--- config.mk ---
export PLATFORM = asap7
export DESIGN_NAME = ustc_fan_packer_flat
export DESIGN_NICKNAME = d
export VERILOG_FILES = /design/src/rtl/ustc_fan_pkg.sv /design/src/rtl/ustc_fan_packer_if.sv /design/src/rtl/ustc_fan_slot_buf.sv /design/src/rtl/ustc_fan_packer.sv /design/src/flat_wrapper.sv
export SDC_FILE = /design/constraint.sdc
export NUM_CORES = 2
export LEC_CHECK = 0
export ABC_AREA = 0
export BUFFER_PORTS_ARGS = -buffer_cell BUFx2_ASAP7_75t_R
export CELL_PAD_IN_SITES_DETAIL_PLACEMENT = 1
export CELL_PAD_IN_SITES_GLOBAL_PLACEMENT = 2
export CORE_UTILIZATION = 35
export CORNER = WC
export DETAILED_ROUTE_END_ITERATION = 10
export HOLD_SLACK_MARGIN = 12.0
export PLACE_DENSITY_LB_ADDON = 0.25
export SLEW_MARGIN = 10
export SYNTH_ARGS = -nofsm -noshare
export SYNTH_HDL_FRONTEND = slang
export SYNTH_SLANG_ARGS = --single-unit
--- constraint.sdc ---
# times in ps, capacitances in fF
create_clock -name clk -period 680 [get_ports clk]
set_clock_uncertainty 20 [all_clocks]
set_input_delay 68 -clock clk [delete_from_list [all_inputs] [get_ports clk]]
set_output_delay 68 -clock clk [all_outputs]
set_load 1 [all_outputs]
--- src/rtl/ustc_fan_pkg.sv ---
// Shared definitions for the ustc_fan datapath: ctrl bit positions, slot field layout
// and the FSM state type used by the line packer.
package ustc_fan_pkg;

   localparam int unsigned CTRL_VALID = 3;
   localparam int unsigned CTRL_START = 1;
   localparam int unsigned CTRL_END   = 0;

   typedef enum logic [0:0] {StFill, StHold} fill_state_e;

   // Slot layout is {ctrl, row, data} with data in the low bits.
   function automatic int unsigned row_lsb(input int unsigned dw_data);
      return dw_data;
   endfunction

   function automatic int unsigned ctrl_lsb(input int unsigned dw_data, input int unsigned dw_row);
      return dw_data + dw_row;
   endfunction

   function automatic logic [3:0] make_ctrl(input logic start, input logic last);
      logic [3:0] c;
      c             = '0;
      c[CTRL_VALID] = 1'b1;
      c[CTRL_START] = start;
      c[CTRL_END]   = last;
      return c;
   endfunction

endpackage

--- src/rtl/ustc_fan_packer_if.sv ---
// Element-in / packed-line-out handshake bundle of ustc_fan_packer.
interface ustc_fan_packer_if #(
   parameter int unsigned DW_DATA = 8,
   parameter int unsigned DW_ROW  = 4,
   parameter int unsigned DW_LINE = 16,
   parameter int unsigned NUM_IN  = 32
) ();

   logic                      in_valid;
   logic                      in_ready;
   logic [DW_ROW-1:0]         in_row;
   logic [DW_DATA-1:0]        in_data;
   logic                      in_last;
   logic                      flush;
   logic                      out_valid;
   logic                      out_ready;
   logic [NUM_IN*DW_LINE-1:0] out;

   modport master (
      output in_valid, in_row, in_data, in_last, flush, out_ready,
      input  in_ready, out_valid, out
   );

   modport slave (
      input  in_valid, in_row, in_data, in_last, flush, out_ready,
      output in_ready, out_valid, out
   );

endinterface

--- src/rtl/ustc_fan_slot_buf.sv ---
// Fill buffer of NUM_IN slots with one write port, one set-end port and one read port.
// line_nxt exposes the buffer contents including this cycle's edits.
module ustc_fan_slot_buf #(
   parameter int unsigned NUM_IN  = 32,
   parameter int unsigned DW_LINE = 16,
   parameter int unsigned END_BIT = 12
) (
   input  logic                       clk,
   input  logic                       rst,
   input  logic                       clr,
   input  logic                       wr_en,
   input  logic [$clog2(NUM_IN)-1:0]  wr_idx,
   input  logic [DW_LINE-1:0]         wr_slot,
   input  logic                       end_en,
   input  logic [$clog2(NUM_IN)-1:0]  end_idx,
   input  logic [$clog2(NUM_IN)-1:0]  rd_idx,
   output logic [DW_LINE-1:0]         rd_slot,
   output logic [NUM_IN*DW_LINE-1:0]  line_nxt
);

   logic [DW_LINE-1:0] slot_q [NUM_IN];
   logic [DW_LINE-1:0] slot_d [NUM_IN];

   always_comb begin
      for (int i = 0; i < NUM_IN; i++) begin
         slot_d[i] = slot_q[i];
      end
      if (wr_en) begin
         slot_d[wr_idx] = wr_slot;
      end
      if (end_en) begin
         slot_d[end_idx][END_BIT] = 1'b1;
      end
   end

   always_comb begin
      line_nxt = '0;
      for (int i = 0; i < NUM_IN; i++) begin
         line_nxt[i*DW_LINE +: DW_LINE] = slot_d[i];
      end
   end

   assign rd_slot = slot_q[rd_idx];

   always_ff @(posedge clk) begin
      if (rst || clr) begin
         for (int i = 0; i < NUM_IN; i++) begin
            slot_q[i] <= '0;
         end
      end else begin
         for (int i = 0; i < NUM_IN; i++) begin
            slot_q[i] <= slot_d[i];
         end
      end
   end

endmodule

--- src/rtl/ustc_fan_packer.sv ---
// Packs a serial stream of (row, data) elements into NUM_IN-slot lines with segment
// start/end flags; fill buffer plus output register so filling overlaps a waiting line.
module ustc_fan_packer
   import ustc_fan_pkg::*;
#(
   parameter int unsigned DW_DATA = 8,
   parameter int unsigned DW_ROW  = 4,
   parameter int unsigned DW_CTRL = 4,
   parameter int unsigned NUM_IN  = 32
) (
   input logic              clk,
   input logic              rst,
   ustc_fan_packer_if.slave bus
);

   localparam int unsigned DW_LINE = DW_DATA + DW_ROW + DW_CTRL;
   localparam int unsigned IW      = $clog2(NUM_IN);
   localparam int unsigned CW      = $clog2(NUM_IN + 1);
   localparam int unsigned END_BIT = ctrl_lsb(DW_DATA, DW_ROW) + CTRL_END;

   fill_state_e               state_q, state_d;
   logic [CW-1:0]             count_q, count_d;
   logic [NUM_IN*DW_LINE-1:0] out_q, out_d;
   logic                      out_valid_q, out_valid_d;

   logic [IW-1:0]             wr_idx, prev_idx;
   logic [DW_LINE-1:0]        wr_slot, prev_slot;
   logic [NUM_IN*DW_LINE-1:0] line_nxt;
   logic                      accept, first, newseg, end_en;
   logic                      close_acc, close_flush, close, can_xfer, xfer;

   // Slots fill from NUM_IN-1 downward, so the previous slot sits one index above.
   assign wr_idx   = IW'(NUM_IN - 1) - count_q[IW-1:0];
   assign prev_idx = wr_idx + IW'(1);

   assign bus.in_ready  = (state_q == StFill);
   assign bus.out_valid = out_valid_q;
   assign bus.out       = out_q;

   assign accept      = bus.in_valid && bus.in_ready;
   assign first       = (count_q == '0);
   assign newseg      = first || (bus.in_row != prev_slot[row_lsb(DW_DATA) +: DW_ROW]);
   assign close_acc   = accept && ((count_q == CW'(NUM_IN - 1)) || bus.in_last || bus.flush);
   // A bare flush closes at the last filled slot, which is also prev_idx.
   assign close_flush = (state_q == StFill) && bus.flush && !accept && !first;
   assign close       = close_acc || close_flush;
   assign end_en      = (accept && !first && newseg) || close_flush;
   assign can_xfer    = !out_valid_q || bus.out_ready;
   assign wr_slot     = {DW_CTRL'(make_ctrl(newseg, close_acc)), bus.in_row, bus.in_data};

   ustc_fan_slot_buf #(
      .NUM_IN  (NUM_IN),
      .DW_LINE (DW_LINE),
      .END_BIT (END_BIT)
   ) u_slot_buf (
      .clk      (clk),
      .rst      (rst),
      .clr      (xfer),
      .wr_en    (accept),
      .wr_idx   (wr_idx),
      .wr_slot  (wr_slot),
      .end_en   (end_en),
      .end_idx  (prev_idx),
      .rd_idx   (prev_idx),
      .rd_slot  (prev_slot),
      .line_nxt (line_nxt)
   );

   always_comb begin
      state_d = state_q;
      xfer    = 1'b0;
      unique case (state_q)
         StFill: begin
            if (close) begin
               if (can_xfer) begin
                  xfer = 1'b1;
               end else begin
                  state_d = StHold;
               end
            end
         end
         StHold: begin
            if (can_xfer) begin
               xfer    = 1'b1;
               state_d = StFill;
            end
         end
         default: state_d = StFill;
      endcase
   end

   always_comb begin
      count_d     = count_q;
      out_d       = out_q;
      out_valid_d = out_valid_q;
      if (xfer) begin
         count_d = '0;
      end else if (accept) begin
         count_d = count_q + CW'(1);
      end
      if (xfer) begin
         out_d       = line_nxt;
         out_valid_d = 1'b1;
      end else if (bus.out_ready) begin
         out_valid_d = 1'b0;
      end
   end

   always_ff @(posedge clk) begin
      if (rst) begin
         state_q     <= StFill;
         count_q     <= '0;
         out_q       <= '0;
         out_valid_q <= 1'b0;
      end else begin
         state_q     <= state_d;
         count_q     <= count_d;
         out_q       <= out_d;
         out_valid_q <= out_valid_d;
      end
   end

endmodule

--- src/flat_wrapper.sv ---
// flat-port wrapper written by rule: the top's interface ports become plain ports
module ustc_fan_packer_flat import ustc_fan_pkg::*;
#(
   parameter int unsigned DW_DATA = 8,
   parameter int unsigned DW_ROW  = 4,
   parameter int unsigned DW_CTRL = 4,
   parameter int unsigned NUM_IN  = 32
)
  (clk, rst, bus_in_valid, bus_in_row, bus_in_data, bus_in_last, bus_flush, bus_out_ready, bus_in_ready, bus_out_valid, bus_out);
  ustc_fan_packer_if #(.DW_DATA(DW_DATA), .DW_ROW(DW_ROW), .DW_LINE(16), .NUM_IN(NUM_IN)) bus_i ();
  input logic clk;
  input logic rst;
  input wire logic [$bits(bus_i.in_valid)-1:0] bus_in_valid;
  input wire logic [$bits(bus_i.in_row)-1:0] bus_in_row;
  input wire logic [$bits(bus_i.in_data)-1:0] bus_in_data;
  input wire logic [$bits(bus_i.in_last)-1:0] bus_in_last;
  input wire logic [$bits(bus_i.flush)-1:0] bus_flush;
  input wire logic [$bits(bus_i.out_ready)-1:0] bus_out_ready;
  output wire logic [$bits(bus_i.in_ready)-1:0] bus_in_ready;
  output wire logic [$bits(bus_i.out_valid)-1:0] bus_out_valid;
  output wire logic [$bits(bus_i.out)-1:0] bus_out;
  assign bus_i.in_valid = bus_in_valid;
  assign bus_i.in_row = bus_in_row;
  assign bus_i.in_data = bus_in_data;
  assign bus_i.in_last = bus_in_last;
  assign bus_i.flush = bus_flush;
  assign bus_i.out_ready = bus_out_ready;
  assign bus_in_ready = bus_i.in_ready;
  assign bus_out_valid = bus_i.out_valid;
  assign bus_out = bus_i.out;
  ustc_fan_packer #(.DW_DATA(DW_DATA), .DW_ROW(DW_ROW), .DW_CTRL(DW_CTRL), .NUM_IN(NUM_IN)) u_core (.clk(clk), .rst(rst), .bus(bus_i));
endmodule
# --- Word-level counts from Yosys, hierarchy flattened ---
# Memory sizes are Yosys's and may differ from the RTL's.
# Index checks and enable logic that the tools add are counted.
# W data, S select, Z words.
word_totals:
  inputBits: 18
  ram_bits: 512
  latchBits: 0
  mem_bits_ro: 0
  out_inout_bits: 514
  ff_bits: 520
  mem_count: 1
classes:
  n_eq_ne: 2
  shifts: 0
  n_reduce_logical: 22
  mul: 0
  n_lt_le_gt_ge: 4
  add_sub_neg: 3
  n_bitwise: 36
  div: 0
  n_mux: 50
memory_table:
  columns: ["name", "words", "word_bits", "rd", "rd_clocked_by_memory_dff", "wr", "line", "rtl"]
  rows:
  - ["u_core.u_slot_buf.slot_q", 32, 16, 33, 0, 32, "ustc_fan_slot_buf.sv:21", "logic [DW_LINE-1:0] slot_q [NUM_IN];"]
op_table:
  columns: ["op", "n"]
  rows:
  - ["$mux W512", 2]
  - ["$mux W16", 33]
  - ["$bwmux W512", 1]
  - ["$or A512 B512 Y512", 1]
  - ["$demux W16 S5", 2]
  - ["$or A1 B1 Y1", 32]
  - ["$mux W13", 1]
  - ["$ge A6 B6 Y1 const B", 2]
  - ["$lt A6 B1 Y1 const B", 2]
  - ["$not A5 Y6", 2]
  - ["$logic_and A1 B1 Y1", 9]
  - ["$mux W1", 9]
  - ["$logic_or A1 B1 Y1", 7]
  - ["$add A6 B1 Y6 const B", 1]
  - ["$eq A6 B5 Y1 const B", 1]
  - ["$logic_not A6 Y1", 1]
  - ["$add A5 B1 Y5 const B", 1]
  - ["$sub A5 B5 Y5 const A", 1]
  - ["$ne A4 B4 Y1", 1]
  - ["$pmux W1 S2", 2]
  - ["$logic_not A1 Y1", 3]
  - ["$reduce_bool A2 Y1", 1]
  - ["$reduce_or A2 Y1", 1]
  - ["$not A1 Y1", 1]

# --- Depth between registers and ports, before layout ---
depth:
  word_depth: 12
  ltp_mapped: 13

# --- By module ---
# A second synthesis with hierarchy kept.
unflattened:
  cells_unflattened: 5961
  area_unflattened_um2: 784.448
by_module_without_submodules:
  columns: ["mod", "area_per_inst_um2", "instances", "seq_area_each_um2", "cells_each"]
  rows:
  - ["ustc_fan_slot_buf", 426.582, 1, 149.299, 3616]
  - ["ustc_fan_packer", 357.866, 1, 151.632, 2345]

# --- Least setup slack after synthesis ---
# Ideal clock, no wire load.
synth_timing:
  path_kind: "register to register"
  startpoint: "reg u_core.count_q[1]"
  endpoint: "mem u_core.u_slot_buf.slot_q[25][12]"
  t_required_ps: 632.4
  stages_incl_launch_ff: 14
  n_path_buf: 4
  path_slack_ps: 5.0
  arrival_ps: 627.4
  path_cell_list: "DFFHQNx1 BUFx6f BUFx12f BUFx3 NAND2x1 OA211x2 OR3x1 AO33x2 OR3x1 NAND3x1 OA21x2 OA21x2 OA211x2 BUFx2"
synth_rtl:
  columns: ["item", "line", "rtl"]
  rows:
  - ["start: declaration", "ustc_fan_packer.sv:22", "logic [CW-1:0] count_q, count_d;"]
  - ["start signal: assignment", "ustc_fan_packer.sv:117", "count_q <= count_d;"]
  - ["end: declaration", "ustc_fan_slot_buf.sv:21", null]

==> flow_summary.json <==
{
  "cp_top_family": "compound AO/OA/AOI/OAI gates",
  "io_pins": 532,
  "netlist_instances": 4499,
  "synth.distinct_cells": 36,
  "synthArstFlopShare_pct": 0,
  "numCtsBuffers": 59,
  "setup_viol": 776,
  "postPlaceCellArea_sq_um": 653,
  "grt_most_used_layer": "M2",
  "final_util_pct": 40.5,
  "grt_use_m4_pct": 3.03,
  "ys_seq_area_share_pct": 49.9,
  "fin_crit_ps": 745,
  "layout_setup_ws_ps": -65.2,
  "gr-usage-m2_pct": 25.7,
  "drc": 0,
  "synth_area_sq_um": 603,
  "grt_first_pass_wirelength_um": 24300,
  "finalNetCount": 5040,
  "status": "finished, violations left",
  "wirelength_um": 17200,
  "syn_area_per_cell_sq_um": 0.134,
  "drv_slew": 0,
  "grt_usage_pct": 10.5,
  "cp_num_buf_inv": 4,
  "first_global_vias": 37300,
  "viasPerCell": 7.60,
  "rows": 153,
  "cp_slowest_stage_delay_ps": 118,
  "synth_top_flop_cell": "DFFHQNx1",
  "yosys_warnings": 1,
  "rsz0062_at_grt": "true",
  "dp_slack_ps": -53.3,
  "max_cap_violations": 0,
  "n_antenna_cell": 0,
  "die_y_um": 43.5,
  "start_util_pct": 35.2,
  "hold_violations": 0,
  "hold_class": "in -> reg",
  "dp_hpwl_um": 12400,
  "setup_tns_ps": -16219,
  "end_kind": "register",
  "cpMaxStageDelayCell": "DFFHQNx3",
  "clk_path_buf_depth": 3,
  "path_cells": "BUFx6f, AND3x4, XNOR2x2, BUFx2, NOR2x1, BUFx3, AND3x1, OR4x1, AO222x2, BUFx6f, OA21x2, OA21x2, OA211x2",
  "core_sq_um": 1710,
  "cts_tree": "built",
  "clkTransAtPathRegs_ps": 25,
  "numClockSinks": 1032,
  "grt_max_degree": 49,
  "num_vias": 41500,
  "avgRoutedWirePerCell_um": 3.15,
  "violations": "setup timing",
  "relSlewSlack_pct": 25.8,
  "detail-route-antenna-nets": 0,
  "firstDrtPassIters": 4,
  "buffer_ports.inserted": 531,
  "syn2layout_area_growth_pct": 15.0,
  "htree_num_levels": 2,
  "crit_path_start_kind": "register",
  "timing.fmax_mhz": 1340,
  "use_m3_pct": 20.5,
  "r2r_start": "u_core.count_q[1]$_SDFFE_PP0P_",
  "ys_ff_latch": 1032,
  "final_area_sq_um": 694,
  "cp_max_fo": 8,
  "crit_arrival_ps": 867,
  "max-vdd-ir-drop_mv": 2.19,
  "cts-root-buf": "BUFx8",
  "drt_iter0_drc": 902,
  "finalCritPeriodShare_pct": 110,
  "critPathKind": "reg -> reg",
  "required_ps": 801,
  "die_area_sq_um": 1890,
  "tightest_slew_ps": 237,
  "p_leak_uw": 9.92,
  "drive_gt1_share_pct": 26.5,
  "fp.dieW_um": 43.5,
  "crit_path_start": "u_core.count_q[1]$_SDFFE_PP0P_",
  "place_congestion": 0.577,
  "min-delay-start": "bus_in_data[7]",
  "grt_overflow": 0,
  "powerDensity_nw_per_um2": 4120,
  "fillers": 10200,
  "clk_latency_ps": 164,
  "syn_nets": 4517
}
-- layout make-up --
cell class | instances | area [sq um] | area share (%)
clock buffers | 100 | 27.1 | 3.90
clock inverters | 10 | 1.56 | 0.225
repair buffers | 934 | 86.0 | 12.4
well taps | 383 | 11.2 | 1.61
flip-flops and latches | 1032 | 301 | 43.4
inverters | 659 | 28.9 | 4.17
multi-input cells | 2336 | 238 | 34.4
-- cell usage in the layout (no fill, tap or decap), types with 4 or more instances in the layout --
cell type  count
DFFHQNx1    1030
NOR2x1       688
BUFx2        681
INVx1        654
AO21x1       471
OAI22x1      381
BUFx6f       137
NAND2x1      136
AND3x1       129
OA211x2       98
AO32x1        81
BUFx3         72
AND2x2        70
OA21x2        66
OR3x1         64
AOI21x1       63
BUFx16f       57
BUFx12f       28
OR2x2         27
BUFx10        16
BUFx5         15
BUFx4f        10
BUFx24         9
INVx3          7
XNOR2x2        7
AO33x2         7
BUFx8          6
AND2x4         5
AO22x2         5
INVx2          4
AND4x1         4
AOI211x1       4
-- kinds of logic (layout without fill, tap and decap cells) --
kind of cell    Yosys count  count (layout)  share of synthesized area [%]
buf+inv                1133            1703                           10.8
simple gates           1136            1136                           16.6
xor+xnor                  7               9                          0.186
flops                  1032            1032                           49.9
compound gates         1191            1191                           22.6
-- where the power goes --
| part | total [uW] | internal [uW] | switching, uW |
|---|---|---|---|
| combinational | 246 | 84.6 | 155 |
| sequential | 1430 | 1430 | 3.77 |
| clock | 1180 | 667 | 510 |
| total | 2860 | 2180 | 669 |
-- flip-flops by register name (all words and copies together) (netlist names) --
| register | count |
|---|---|
| u_core.bus.out | 512 |
| u_core.u_slot_buf.slot_q | 512 |
| u_core.count_q | 6 |
| u_core.bus.out_valid | 1 |
| u_core.state_q | 1 |
-- worst reg2reg max path: cells and delay by family (launching register included) --
family / cells / stage delay [ps]
AOI/OAI and AO/OA: 4 / 234
buffers and inverters: 4 / 150
DFF: 1 / 118
and+or+nand+nor: 4 / 142
xor gates and xnor gates: 1 / 66
-- layer usage --
| layer | routed length (um) | part of all wire [%] | up-vias |
|---|---|---|---|
| M1 | - | - | 15600 |
| M2 | 7420 | 43 | 23700 |
| M3 | 7950 | 46 | 1764 |
| M4 | 1320 | 7.7 | 406 |
| M5 | 473 | 2.8 | 0 |
| M6 | 0 | 0 | 0 |
| M7 | 0 | 0 | - |
-- cells in the mapped netlist, types with 75 or more instances --
cell,instances,area (sq um)
AND2x2,75,6.56
AND3x1,130,11.4
AO21x1,472,41.3
AO32x1,81,9.45
BUFx2,406,29.6
DFFHQNx1,1032,301
INVx1,658,28.8
NAND2x1,137,12.0
NOR2x1,689,60.3
OA211x2,98,11.4
OAI22x1,381,55.5
-- worst paths after layout --
path,endpoint,slack [ps],depth (start not counted)
setup / recovery,u_core.u_slot_buf.slot_q[14][12]$_SDFF_PP0_,-65,13
hold / removal,u_core.bus.out[359]$_SDFFE_PP0P_,24,5
setup reg to reg,u_core.u_slot_buf.slot_q[14][12]$_SDFF_PP0_,-65,13
hold reg to reg,u_core.bus.out[36]$_SDFFE_PP0P_,56,1
-- what timing repair did --
item	CTS	global route
endpoints found under the hold margin	285	2
setup buffers	17	14
resized for setup	64	50
endpoints found under the setup margin	981	967
hold buffers	39	1
pin swaps	22	17
cloned	6	8
-- stage by stage --
stage | hold WS [ps] | total power [uW] | cells
6_report | 24.5 | 2860 | 5454
5_1_grt | 12.4 | 2920 | 5454
4_1_cts | 12.6 | 2870 | 5432
3_5_place_dp | 57.0 | 1710 | 5260
3_3_place_gp | 56.6 | 1710 | 5260
2_1_floorplan | 54.8 | 1640 | 4499
No activity file was read; power rests on OpenSTA's default activity.
